**src/rtl/mux_arb_pkg.sv**
```systemverilog
// Shared definitions for the two-requester arbitrating mux: state encoding,
// default parameters and the hold counter width.
package mux_arb_pkg;

  typedef enum logic [1:0] {
    IDLE  = 2'd0,
    GNT_A = 2'd1,
    GNT_B = 2'd2
  } arb_state_e;

  localparam int DEFAULT_WIDTH    = 8;
  localparam int DEFAULT_MAX_HOLD = 4;
  // Wide enough for MAX_HOLD-1 with MAX_HOLD up to 15.
  localparam int HOLD_W           = 4;

endpackage

```
**src/rtl/mux_arb_dp.sv**
```systemverilog
// Registered data mux: captures the granted requester's word on a transfer
// cycle and flags it with x_valid one cycle later.
module mux_arb_dp
  import mux_arb_pkg::*;
#(
  parameter int WIDTH = DEFAULT_WIDTH
) (
  input  logic             clk,
  input  logic             rst_n,
  input  logic             xfer,
  input  logic             sel_b,
  input  logic [WIDTH-1:0] a,
  input  logic [WIDTH-1:0] b,
  output logic [WIDTH-1:0] x,
  output logic             x_valid
);

  // Output stage: x keeps its last word whenever no transfer happens.
  always_ff @(posedge clk or negedge rst_n) begin
    if (!rst_n) begin
      x       <= '0;
      x_valid <= 1'b0;
    end else begin
      x_valid <= xfer;
      if (xfer) x <= sel_b ? b : a;
    end
  end

endmodule

```
**src/rtl/mux_arbiter.sv**
```systemverilog
// Two-requester arbiter with bounded hold time and a registered data mux.
// Ties go to the side that was not granted last; A wins the first tie.
module mux_arbiter
  import mux_arb_pkg::*;
#(
  parameter int WIDTH    = DEFAULT_WIDTH,
  parameter int MAX_HOLD = DEFAULT_MAX_HOLD
) (
  input  logic             clk,
  input  logic             rst_n,
  input  logic             req_a,
  input  logic             req_b,
  input  logic [WIDTH-1:0] a,
  input  logic [WIDTH-1:0] b,
  output logic             gnt_a,
  output logic             gnt_b,
  output logic             sel,
  output logic [WIDTH-1:0] x,
  output logic             x_valid
);

  localparam logic [HOLD_W-1:0] HOLD_LAST = HOLD_W'(MAX_HOLD - 1);

  arb_state_e        state, state_nxt;
  logic              last_gnt, last_gnt_nxt;
  logic [HOLD_W-1:0] hold_cnt, hold_cnt_nxt;
  logic              xfer;
  logic              at_limit;

  assign xfer     = ((state == GNT_A) && req_a) || ((state == GNT_B) && req_b);
  assign at_limit = (hold_cnt == HOLD_LAST);

  always_comb begin
    state_nxt    = state;
    last_gnt_nxt = last_gnt;
    hold_cnt_nxt = hold_cnt;
    case (state)
      IDLE: begin
        if (req_a && req_b)  state_nxt = last_gnt ? GNT_A : GNT_B;
        else if (req_a)      state_nxt = GNT_A;
        else if (req_b)      state_nxt = GNT_B;
      end
      GNT_A: begin
        // A dropped request hands over immediately, even at the hold limit.
        if (!req_a)                state_nxt = req_b ? GNT_B : IDLE;
        else if (req_b && at_limit) state_nxt = GNT_B;
      end
      GNT_B: begin
        if (!req_b)                state_nxt = req_a ? GNT_A : IDLE;
        else if (req_a && at_limit) state_nxt = GNT_A;
      end
      default: state_nxt = IDLE;
    endcase

    if (state_nxt != state) begin
      hold_cnt_nxt = '0;
      if (state_nxt == GNT_A) last_gnt_nxt = 1'b0;
      if (state_nxt == GNT_B) last_gnt_nxt = 1'b1;
    end else if (xfer) begin
      // Uncontested holder wraps the count instead of losing the grant.
      hold_cnt_nxt = at_limit ? '0 : hold_cnt + 1'b1;
    end
  end

  // Control registers; reset leaves B as last winner so A takes the first tie.
  always_ff @(posedge clk or negedge rst_n) begin
    if (!rst_n) begin
      state    <= IDLE;
      last_gnt <= 1'b1;
      hold_cnt <= '0;
    end else begin
      state    <= state_nxt;
      last_gnt <= last_gnt_nxt;
      hold_cnt <= hold_cnt_nxt;
    end
  end

  assign gnt_a = (state == GNT_A);
  assign gnt_b = (state == GNT_B);
  assign sel   = gnt_b;

  mux_arb_dp #(
    .WIDTH(WIDTH)
  ) u_dp (
    .clk    (clk),
    .rst_n  (rst_n),
    .xfer   (xfer),
    .sel_b  (gnt_b),
    .a      (a),
    .b      (b),
    .x      (x),
    .x_valid(x_valid)
  );

endmodule

```
**config.mk**
```make
export PLATFORM = asap7
export DESIGN_NAME = mux_arbiter
export DESIGN_NICKNAME = d
export VERILOG_FILES = /design/src/rtl/mux_arb_pkg.sv /design/src/rtl/mux_arb_dp.sv /design/src/rtl/mux_arbiter.sv
export SDC_FILE = /design/constraint.sdc
export NUM_CORES = 1
export LEC_CHECK = 0
export BUFFER_PORTS_ARGS = -buffer_cell BUFx4_ASAP7_75t_R
export CORE_UTILIZATION = 54
export CORNER = BC
export CTS_BUF_LIST = BUFx8_ASAP7_75t_R
export DETAILED_ROUTE_END_ITERATION = 10
export PLACE_DENSITY_LB_ADDON = 0.12
export SLEW_MARGIN = 15
export SYNTH_ARGS = -nofsm -noshare
export SYNTH_HDL_FRONTEND = slang
export SYNTH_SLANG_ARGS = --single-unit
export TNS_END_PERCENT = 10
```
**constraint.sdc**
```tcl
# times in ps, capacitances in fF
create_clock -name clk -period 200 [get_ports clk]
set_clock_uncertainty 10 [all_clocks]
set_input_delay 40 -clock clk [delete_from_list [all_inputs] [get_ports clk]]
set_output_delay 40 -clock clk [all_outputs]
set_load 1 [all_outputs]
```
Word-level counts from Yosys, hierarchy flattened
Index checks and enable logic that the tools add are counted.

$add $sub $neg: 1. Eq/ne operators: 6. Muxes and demuxes: 17. Reduce and logical (&&, ||, !) cells: 10.

Operators with widths (number): 2-bit 2-to-1 mux (9); 4-bit 2-to-1 mux (3); 8-bit 2-to-1 mux (1); 2-bit case mux with 3 select lines (1); 1-bit logical AND (5); 4-bit by 1-bit adder with 4-bit output, second input constant (1); 2-bit by 1-bit equality test with 1-bit output, second input constant (2); 2-bit equality test, second input constant (2); 4-bit by 2-bit equality test with 1-bit output, second input constant (1); 2-bit nonzero test (2); 1-bit 2-to-1 mux (3); 2-bit zero test (1); 2-bit != test (1); 2-bit AND reduction (1); 1-bit logical OR (1).

Flip-flop bits (word level): 16. Word-level logic and storage cells: 39.

Longest topological paths before layout
Gate-level depths: netlist (run 1).

Depth after elaboration: 8. Mapped depth: 7. Depth with buffers taken out: 5.

Hierarchy
From an unflattened synthesis (run 1), not the netlist that was laid out.

Cells, all modules: 112. Area total of the unflattened synthesis: 14.974 um2.

By module, submodules not included: mux_arbiter (instances 1, cells each 58, area an instance 7.873 um2, seq. area each 2.654 um2); mux_arb_dp (instances 1, cells each 54, area an instance 7.100 um2, seq. area each 3.412 um2).

Least setup slack after synthesis (run 1)
OpenSTA, ideal clock, no wires.

Path kind: reg2reg. From: register hold_cnt[0]. To: register hold_cnt[1]. Library setup time: 5.9 ps. Data arrival time: 151.0 ps. Required time: 184.1 ps. Path slack: 33.1 ps. Cell stages (with the launch flop): 5. Path buffers: 0. Period minus slack after synthesis: 166.9 ps. Cells stage by stage: DFFASRHQNx1 OR2x2 OR3x1 AO32x1 OA211x2.

Cells in the longest elaborated chain, start to end: 7.

Ends and longest elaborated chain: start, declared (line mux_arbiter.sv:26) `logic [HOLD_W-1:0] hold_cnt, hold_cnt_nxt;`; start signal, assigned (line mux_arbiter.sv:74) `hold_cnt <= hold_cnt_nxt;`; 4-bit by 2-bit equality test with 1-bit output (line mux_arbiter.sv:31) `assign at_limit = (hold_cnt == HOLD_LAST);`; 1-bit logical AND (on tied branches) (line mux_arbiter.sv:50, mux_arbiter.sv:46); 2-bit 2-to-1 mux (on tied branches) (line mux_arbiter.sv:50, mux_arbiter.sv:46); 2-bit 2-to-1 mux (on tied branches) (line mux_arbiter.sv:49, mux_arbiter.sv:45); 2-bit case mux with 3 select lines (line mux_arbiter.sv:37) `case (state)`; 2-bit != test (line mux_arbiter.sv:55) `if (state_nxt != state) begin`; 4-bit 2-to-1 mux or 2-bit nonzero test (tied branches).

Parallel ways exist; a longest one is shown, timed or not. The select of a mux whose other input is x is not followed. A chain may end at the register's enable or synchronous reset.

Final worst setup path (run 1)
From: register state[0]. To: output gnt_a.

Cells in the longest elaborated chain, start to end: 1.

Ends and longest elaborated chain: start, declared (line mux_arbiter.sv:24) `arb_state_e state, state_nxt;`; start signal, assigned (line mux_arbiter.sv:72) `state <= state_nxt;`; 2-bit by 1-bit equality test with 1-bit output (line mux_arbiter.sv:78) `assign gnt_a = (state == GNT_A);`; end, declared (line mux_arbiter.sv:15) `output logic gnt_a,`.

No other way between the ends.

==> results of run 1 <==
synthesized netlist by cell type (all sizes together):
cell and number:
OA22 2, AND3 9, OA21 5, AND4 1, NAND2 6, INV 18, AO32 1, AO31 1
TIEHI 1, DFFASRHQN 16, BUF 6, OR2 1, AO21 18, OR3 3, NOR2 3, AOI221 1
AOI21 1, OAI21 3, OA211 3, OR4 1, AND2 10, XNOR2 1, AO22 1
logic make-up (layout without fill, tap and decap cells):
group / count (synthesis) / count (layout)
and+or+nand+nor: 34 / 34
DFF: 16 / 16
AOI/OAI and AO/OA: 36 / 36
xor gates and xnor gates: 1 / 1
other: 1 / 16
buffers and inverters: 24 / 60
sequential cells by signal, summed over array words and instances (netlist names):
register      cells
hold_cnt          4
u_dp.x            8
last_gnt          1
state             2
u_dp.x_valid      1
per-stage QoR:
step	hold WS (ps)	cell area, µm²	util (%)	setup slack [ps]
floorplan	4.21	15.5	-	33.1
global placement	39.4	19.5	73.4	16.1
CTS	0.442	20.5	77.0	4.01
finish	-0.0494	20.5	77.0	3.11
detailed placement	39.6	19.5	73.4	14.5
global route	0.0435	20.5	77.0	0.834
how the worst max path moves through the flow:
stage | startpoint | to | slack (ps) | depth (start not counted)
after CTS | state[1] | gnt_a | 4 | 3
after global routing | state[0] | gnt_a | 0.8 | 4
after floorplan | hold_cnt[0] | hold_cnt[1] | 33 | 4
final | state[0] | gnt_a | 3 | 4
after global placement | state[1] | hold_cnt[0] | 16 | 5
after detailed placement | state[1] | hold_cnt[0] | 15 | 5
power groups by stage:
stage	sequential (µW)	combinational, µW	clock [µW]
final	150	221	131
after global routing	151	230	136
after CTS	150	222	133
after detailed placement	154	215	0
after global placement	154	213	0
after floorplan	151	146	0
critical path, stage by stage (launching register included):
cell	delay, ps
DFFASRHQNx1	45
BUFx6f	21
INVx1	12
AND2x2	16
BUFx4	17
metal layers:
layer	share of wire [%]	vias to the layer above
M1	-	459
M2	36	624
M3	49	76
M4	8.9	19
M5	5.2	0
M6	0	0
M7	0	-
area by class of cell:
cell class / instances / area share, %
clock buffer: 4 / 3.42
inverter: 18 / 4.48
tie: 16 / 3.42
sequential: 16 / 29.6
tap: 38 / 5.41
multi-input combinational: 71 / 34.9
timing repair buffer: 38 / 18.7
repair_timing:
item	CTS	global route
hold endpoints to repair	0	0
endpoints found under the setup margin	3	0
resized for setup	0	0
hold buffers	0	0
setup buffers	3	0
==> metrics.txt, run 1 <==
# clock sinks=16; GPL Wtd Cong=0.480; min cycle time layout=197 ps; largest family of logic cells by synthesized area=compound AO/OA/AOI/OAI gates; worst r2r path cells=6; M2 usage=15.7%; commonest non-fill, non-tap cell in the layout=BUFx4; placed insts=194; post-route ant nets=0; initial core utilization=55.8%; gr ovfl total=0; Logic pwr share=between 40 and 50%; status=complete, but fails checks; HPWL after DPL=215 µm; FILL cells=143; Leak=0.0108 µW; Die Wd=just over 7 µm; WL final=291 µm; max cap viols=0; drt wl/cell=1.45 µm; Synth cell types=30; Slew @ Worst Pin=41.0 ps; setup TNS=0 ps; reg2reg end=hold_cnt[0]; max-slew violation count=0; Synth warnings=1; count of boundary I/O pins=32; Initial DRC Count=30; post-layout net count=184; Non-Filler Instances=201; reg-to-reg startpoint=state[1]; Synth area leaders=DFFASRHQNx1, AO21x1, AND2x2, AND3x1, INVx1; Synth area leader=DFFASRHQNx1; switch share=28.9%; Min Hold Slack=-0.0494 ps; Req. time, crit path=150 ps; Worst Setup End Kind=primary output; Finish-stage setup viols=0; simple-gate share of the synthesized area=21.0%; clock tree root buffer cell=BUFx8; Reg area=6.07 µm²; Gate Count Post-Synth=112; length of routed M4 wiring=26 µm; TritonCTS Buffers=3; Slew HR=87.2%; TritonRoute pass-1 iters=3; post-synthesis compound-gate area fraction=26.2%; clk buf depth=2; M2 WL=105 µm; routed vias/inst=5.86; power per cell area=24500 nW/µm²; H-tree levels=1; Tcrit/Tclk final=a little over nine tenths; # diodes=0; clock latency on the worst-skew pair=33 ps; M4 usage=around 2.3%; FF+latch count, synth=16; vias in the first global route=between 1000 and 1500; crit path DAT=147 ps; Mapped Area=around 15 µm²; largest net degree at the start of global routing=17; RSZ-0062 raised after global routing=no; critical path type=reg2out; top-area cell type share of the netlist area=40.9%; XOR/XNOR Fraction of Synth Area=1.08%; Hold Path Class=in2async; Peak VDD IR=between 10 and 15 mV; Total Power=502 µW; R2R setup slack=5 ps; All-Layer GR Usage=7.28%; GRT M3 Usage=14.9%; clock share of power=approximately a quarter; highest clock rate=just over 5000 MHz; failing checks=hold timing; PortBufs=31; Avg Inst Size Synth=about 0.13 µm²; Psw=145 µW; Seq/Total Area, Yosys=40.9%; FP Rows=19; CTS tree=done; commonest cells after routing, fill and taps aside=BUFx4, AO21x1, DFFASRHQNx1, TIEHIx1, INVx1; startpoint class of the critical path=register; multi-input logic area=approximately 7.2 µm²; Seq pwr share=around 30%; adder-cell area share of the yosys netlist=0%; DIE AREA=between 50 and 60 µm²; Final Hold Fails=2; Layout area overhead=38.2%; Worst-path clk slew=10 ps; Worst Path Max Fanout=14; first-pass GRT wire length=501 µm; share of layout cells above drive strength 1=42.9%; Residual DRC=0; Die Span Y=7.24 µm; grt peak-use layer=M2; internal power=357 µW; M3 WL post-DR=144 µm; via count=around 1200; Core ar.=26.6 µm²
No activity file was read; power rests on OpenSTA's default activity.
==> run 2, diff against run 1 <==
- RECOVER_POWER: not set -> 25
==> metrics.txt, run 2 (same netlist as run 1, synthesis figures left out) <==
DIE AREA=52.4 µm² (unchanged); Post-CTS Hold Fix Bufs=0 (unchanged); clk buf depth=2 (unchanged); Initial DRC Count=30 (unchanged); setup TNS=0 ps (unchanged); Final Hold Fails=0 (-2); All-Layer GR Usage=7.28% (unchanged); Worst-path clk slew=10 ps (about the same); vias in the first global route=1162 (unchanged); startpoint class of the critical path=register; Reg with most FFs=u_dp.x; routed vias/inst=5.86 (unchanged); # clock sinks=16 (unchanged); max reg flops=8 (unchanged); critical path type=reg2out; highest clock rate=5080 MHz (unchanged); Slew @ Worst Pin=55.3 ps (+14.3 ps); biggest regs=u_dp.x x8, hold_cnt x4, state x2; RSZ-0062 raised after global routing=no; Leak=0.0108 µW (-0.30%); Req. time, crit path=150 ps (about the same); Hold Path Class=in2async; placed insts=194 (unchanged); largest net degree at the start of global routing=17 (unchanged); GPL Wtd Cong=0.480 (unchanged); clock tree root buffer cell=BUFx8; post-route ant nets=0 (unchanged); power per cell area=24500 nW/µm² (about the same); clock share of power=26.2% (about the same); Non-Filler Instances=201 (unchanged); Layout area overhead=38.0%; # diodes=0 (unchanged); Psw=145 µW (unchanged); TritonCTS Buffers=3 (unchanged); H-tree levels=1 (unchanged); Final WS setup=3.11 ps (unchanged); drt wl/cell=1.45 µm (unchanged); TritonRoute pass-1 iters=3 (unchanged); Die Span Y=7.24 µm (unchanged); multi-input logic area=7.16 µm² (unchanged); Die Wd=7.24 µm (unchanged); post-layout net count=184 (unchanged); commonest cells after routing, fill and taps aside=BUFx4, AO21x1, DFFASRHQNx1, TIEHIx1, INVx1; min cycle time layout=197 ps (unchanged); Worst Setup End Kind=primary output; Tcrit/Tclk final=98.4% (unchanged); initial core utilization=55.8% (unchanged); FP Rows=19 (unchanged); Core ar.=26.6 µm² (unchanged); Logic pwr share=43.9% (about the same); HPWL after DPL=215 µm (unchanged); CTS resizes=0 (unchanged); Slew HR=82.7% (-4.5 points); clock latency on the worst-skew pair=33 ps (about the same); Finish-stage setup viols=0 (unchanged); setup slack at placement=14.5 ps (unchanged); Finished Cell Area=20.5 µm² (-0.14%); Residual DRC=0 (unchanged); WL final=291 µm (unchanged); via count=1178 (unchanged); max cap viols=0 (unchanged); switch share=28.9% (about the same); first-pass GRT wire length=501 µm (unchanged); Post-DP Area=19.5 µm² (unchanged); commonest non-fill, non-tap cell in the layout=BUFx4; internal power=357 µW (about the same); Peak VDD IR=11.9 mV (about the same); status=finished clean; Worst Path Max Fanout=14 (unchanged); max-slew violation count=0 (unchanged); share of layout cells above drive strength 1=42.9% (unchanged); FILL cells=144 (+0.70%); gr ovfl total=0 (unchanged); Min Hold Slack=2.77 ps (+2.82 ps); PortBufs=31 (unchanged); crit path DAT=147 ps (about the same); CTS tree=done; Seq pwr share=29.9% (about the same); Reg area=6.07 µm² (unchanged); count of boundary I/O pins=32 (unchanged)
## run 2: changes by cell type in the layout (fill, tap and decap cells not counted)
cell,previous run,this run
BUFx4,31,30
BUFx2,0,1
## run 2: path summary, 6_finish.rpt
check                               start  slack (ps)            to  depth (start not counted)
max in group asynchronous           rst_n         148      last_gnt                          1
worst max register to register   state[1]           5   hold_cnt[0]                          6
worst min register to register  u_dp.x[3]          49     u_dp.x[3]                          3
min in group clk                    req_b          17      state[0]                          2
worst max-delay path             state[0]           3         gnt_a                          4
worst min-delay path                rst_n           3  u_dp.x_valid                          1
## run 2: stage by stage
step,utilization (%),power [µW]
after detailed placement,73.4,369
after CTS,77.0,505
final,76.9,502
after global placement,73.4,367
after global routing,76.9,517
after floorplan,-,296
## run 2: worst max-delay path, stage by stage (launching register included)
cell and delay [ps]:
DFFASRHQNx1 45, BUFx6f 21, INVx1 12, AND2x2 16
BUFx4 17
## run 2: final cells by class
| class | count | area share (%) |
|---|---|---|
| Inverter | 18 | 4.49 |
| Clock buffer | 4 | 3.42 |
| Multi-Input combinational cell | 71 | 35.0 |
| Sequential cell | 16 | 29.7 |
| Tap cell | 38 | 5.42 |
| Tie cell | 16 | 3.42 |
| Timing Repair Buffer | 38 | 18.6 |
## run 2: power groups by stage
stage / combinational [µW] / sequential, µW / clock [µW]
finish: 221 / 150 / 131
global route: 230 / 151 / 136
CTS: 222 / 150 / 133
detailed placement: 215 / 154 / 0
global placement: 213 / 154 / 0
floorplan: 146 / 151 / 0
## run 2: timing repair
action,in CTS,in global routing
hold endpoints to repair,0,0
setup buffers,3,0
setup endpoints to repair,3,0
## run 2: layer usage
layer / part of all wire, % / global-route usage [%] / wire (µm) / vias to the layer above
M1: - / - / - / 459
M2: 36 / 15.7 / 105 / 624
M3: 49 / 14.9 / 144 / 76
M4: 8.9 / 2.27 / 26 / 19
M5: 5.2 / 2.82 / 15 / 0
M6: 0 / 0 / 0 / 0
M7: 0 / 0 / 0 / -
==> run 3, diff against run 2 <==
- CORE_UTILIZATION: 54 -> 42
- MAX_ROUTING_LAYER: not set -> M5
==> metrics.txt, run 3 (same netlist as run 1, synthesis figures left out) <==
biggest regs=u_dp.x x8, hold_cnt x4, state x2; Die Span Y=7.94 µm (+9.7%); TritonCTS Buffers=3 (unchanged); FP Rows=21 (+2); max reg flops=8 (unchanged); DIE AREA=63.1 µm² (+20%); setup slack at placement=13.1 ps (-1.41 ps); # diodes=0 (unchanged); GPL Wtd Cong=0.547 (+14%); Peak VDD IR=11.2 mV (-6.0%); Tcrit/Tclk final=98.4% (about the same); clock tree root buffer cell=BUFx8; clk buf depth=2 (unchanged); count of boundary I/O pins=32 (unchanged); H-tree levels=1 (unchanged); Leak=0.0113 µW (+4.8%); Final Hold Fails=0 (unchanged); status=finished clean; TritonRoute pass-1 iters=2 (-1); CTS tree=done; Slew @ Worst Pin=52.4 ps (-2.97 ps); drt wl/cell=1.45 µm (+0.35%); Layout area overhead=42.8%; post-layout net count=191 (+3.8%); Final WS setup=3.21 ps (+0.107 ps); Worst Setup SP=state[1]; R2R setup slack=14 ps (+9 ps); reg-to-reg startpoint=state[1]; Hold Path Class=in2async; critical path type=reg2out; min cycle time layout=197 ps (-0.107 ps); commonest cells after routing, fill and taps aside=BUFx4, AO21x1, DFFASRHQNx1, TIEHIx1, INVx1; setup TNS=0 ps (unchanged); Core ar.=33.4 µm² (+25%); largest net degree at the start of global routing=17 (unchanged); highest clock rate=5080 MHz (about the same); max-slew violation count=0 (unchanged); post-route ant nets=0 (unchanged); CP Cell Sequence=BUFx3 > INVx5 > NAND2x2 > INVx4 > BUFx4; clock latency on the worst-skew pair=34 ps (about the same); Worst-path clk slew=11 ps (about the same); routed vias/inst=5.49 (-6.3%); Residual DRC=0 (unchanged); vias in the first global route=1105 (-4.9%); commonest non-fill, non-tap cell in the layout=BUFx4; Die Wd=7.94 µm (+9.7%); Finish-stage setup viols=0 (unchanged); Worst Path Max Fanout=10 (-4); PortBufs=31 (unchanged); first-pass GRT wire length=475 µm (-5.2%); WL final=308 µm (+5.8%); CP max stage cell=DFFASRHQNx1; slowest stage delay, CP=45 ps (about the same); crit path DAT=147 ps (about the same); Initial DRC Count=23 (-23%); # clock sinks=16 (unchanged); initial core utilization=44.4% (-11 points); All-Layer GR Usage=8.07% (+0.80 points); gr ovfl total=0 (unchanged); Reg with most FFs=u_dp.x; via count=1164 (-1.2%); power per cell area=24200 nW/µm² (-1.5%); share of layout cells above drive strength 1=45.3% (+2.3 points); Req. time, crit path=150 ps (about the same); HPWL after DPL=237 µm (+10%); Worst Setup End Kind=primary output; Slew HR=83.6% (+0.93 points); startpoint class of the critical path=register; RSZ-0062 raised after global routing=no; max cap viols=0 (unchanged)
run 3: cell count changes in the layout (fill, tap and decap cells not counted):
| cell | before | now |
|---|---|---|
| BUFx3 | 6 | 12 |
| BUFx2 | 1 | 2 |
run 3: cell type report:
type | instances | area (µm²)
tie cells | 16 | 0.700
inverters | 18 | 0.919
repair buffers | 45 | 4.40
multi-input cells | 71 | 7.16
fillers | 201 | 12.2
well taps | 42 | 1.22
clock buffers | 4 | 0.700
flip-flops and latches | 16 | 6.07
run 3: worst paths after layout:
kind                               end  cells after the start
max reg2reg                hold_cnt[2]                      6
min                          u_dp.x[7]                      2
min reg2reg                  u_dp.x[4]                      3
min in group clk              state[0]                      2
max                                sel                      5
max in group asynchronous     last_gnt                      2
run 3: per-layer routing:
metal	vias to the layer above	global-route usage, %	wire length (µm)	share of wire (%)
M1	473	-	-	-
M2	595	12.6	103	33
M3	71	12.7	148	48
M4	25	2.00	30	9.7
M5	0	3.00	26	8.4
M6	0	-	0	0
M7	-	-	0	0
run 3: timing repair:
| item | 4_1_cts | 5_1_grt |
|---|---|---|
| hold buffers | 0 | 1 |
| endpoints found under the hold margin | 0 | 3 |
| setup endpoints to repair | 3 | 1 |
| setup buffers | 3 | 5 |
| pin swaps | 1 | 0 |
| resized for setup | 1 | 1 |
run 3: per-stage QoR:
step / hold WS (ps) / total power [µW] / utilization (%) / area, µm² / instances
floorplan: 4.21 / 296 / - / 15.5 / 127
global placement: 39.5 / 367 / 58.9 / 19.7 / 199
detailed placement: 39.5 / 369 / 58.9 / 19.7 / 199
CTS: 0.147 / 506 / 61.9 / 20.7 / 206
global route: 14.0 / 528 / 63.4 / 21.2 / 212
finish: 13.8 / 512 / 63.4 / 21.2 / 212
run 3: critical path: cells and delay by family, from the launching register on:
kind	cells	cell delay, ps
flops	1	45
simple gates	1	12
buf+inv	4	54
run 3: report_power, final:
part / total [µW] / internal [µW] / leakage (µW) / switching (µW)
sequential: 149 / 138 / 0.00177 / 11.3
combinational: 230 / 137 / 0.00889 / 93.2
clock: 133 / 90.2 / 0.000609 / 42.9
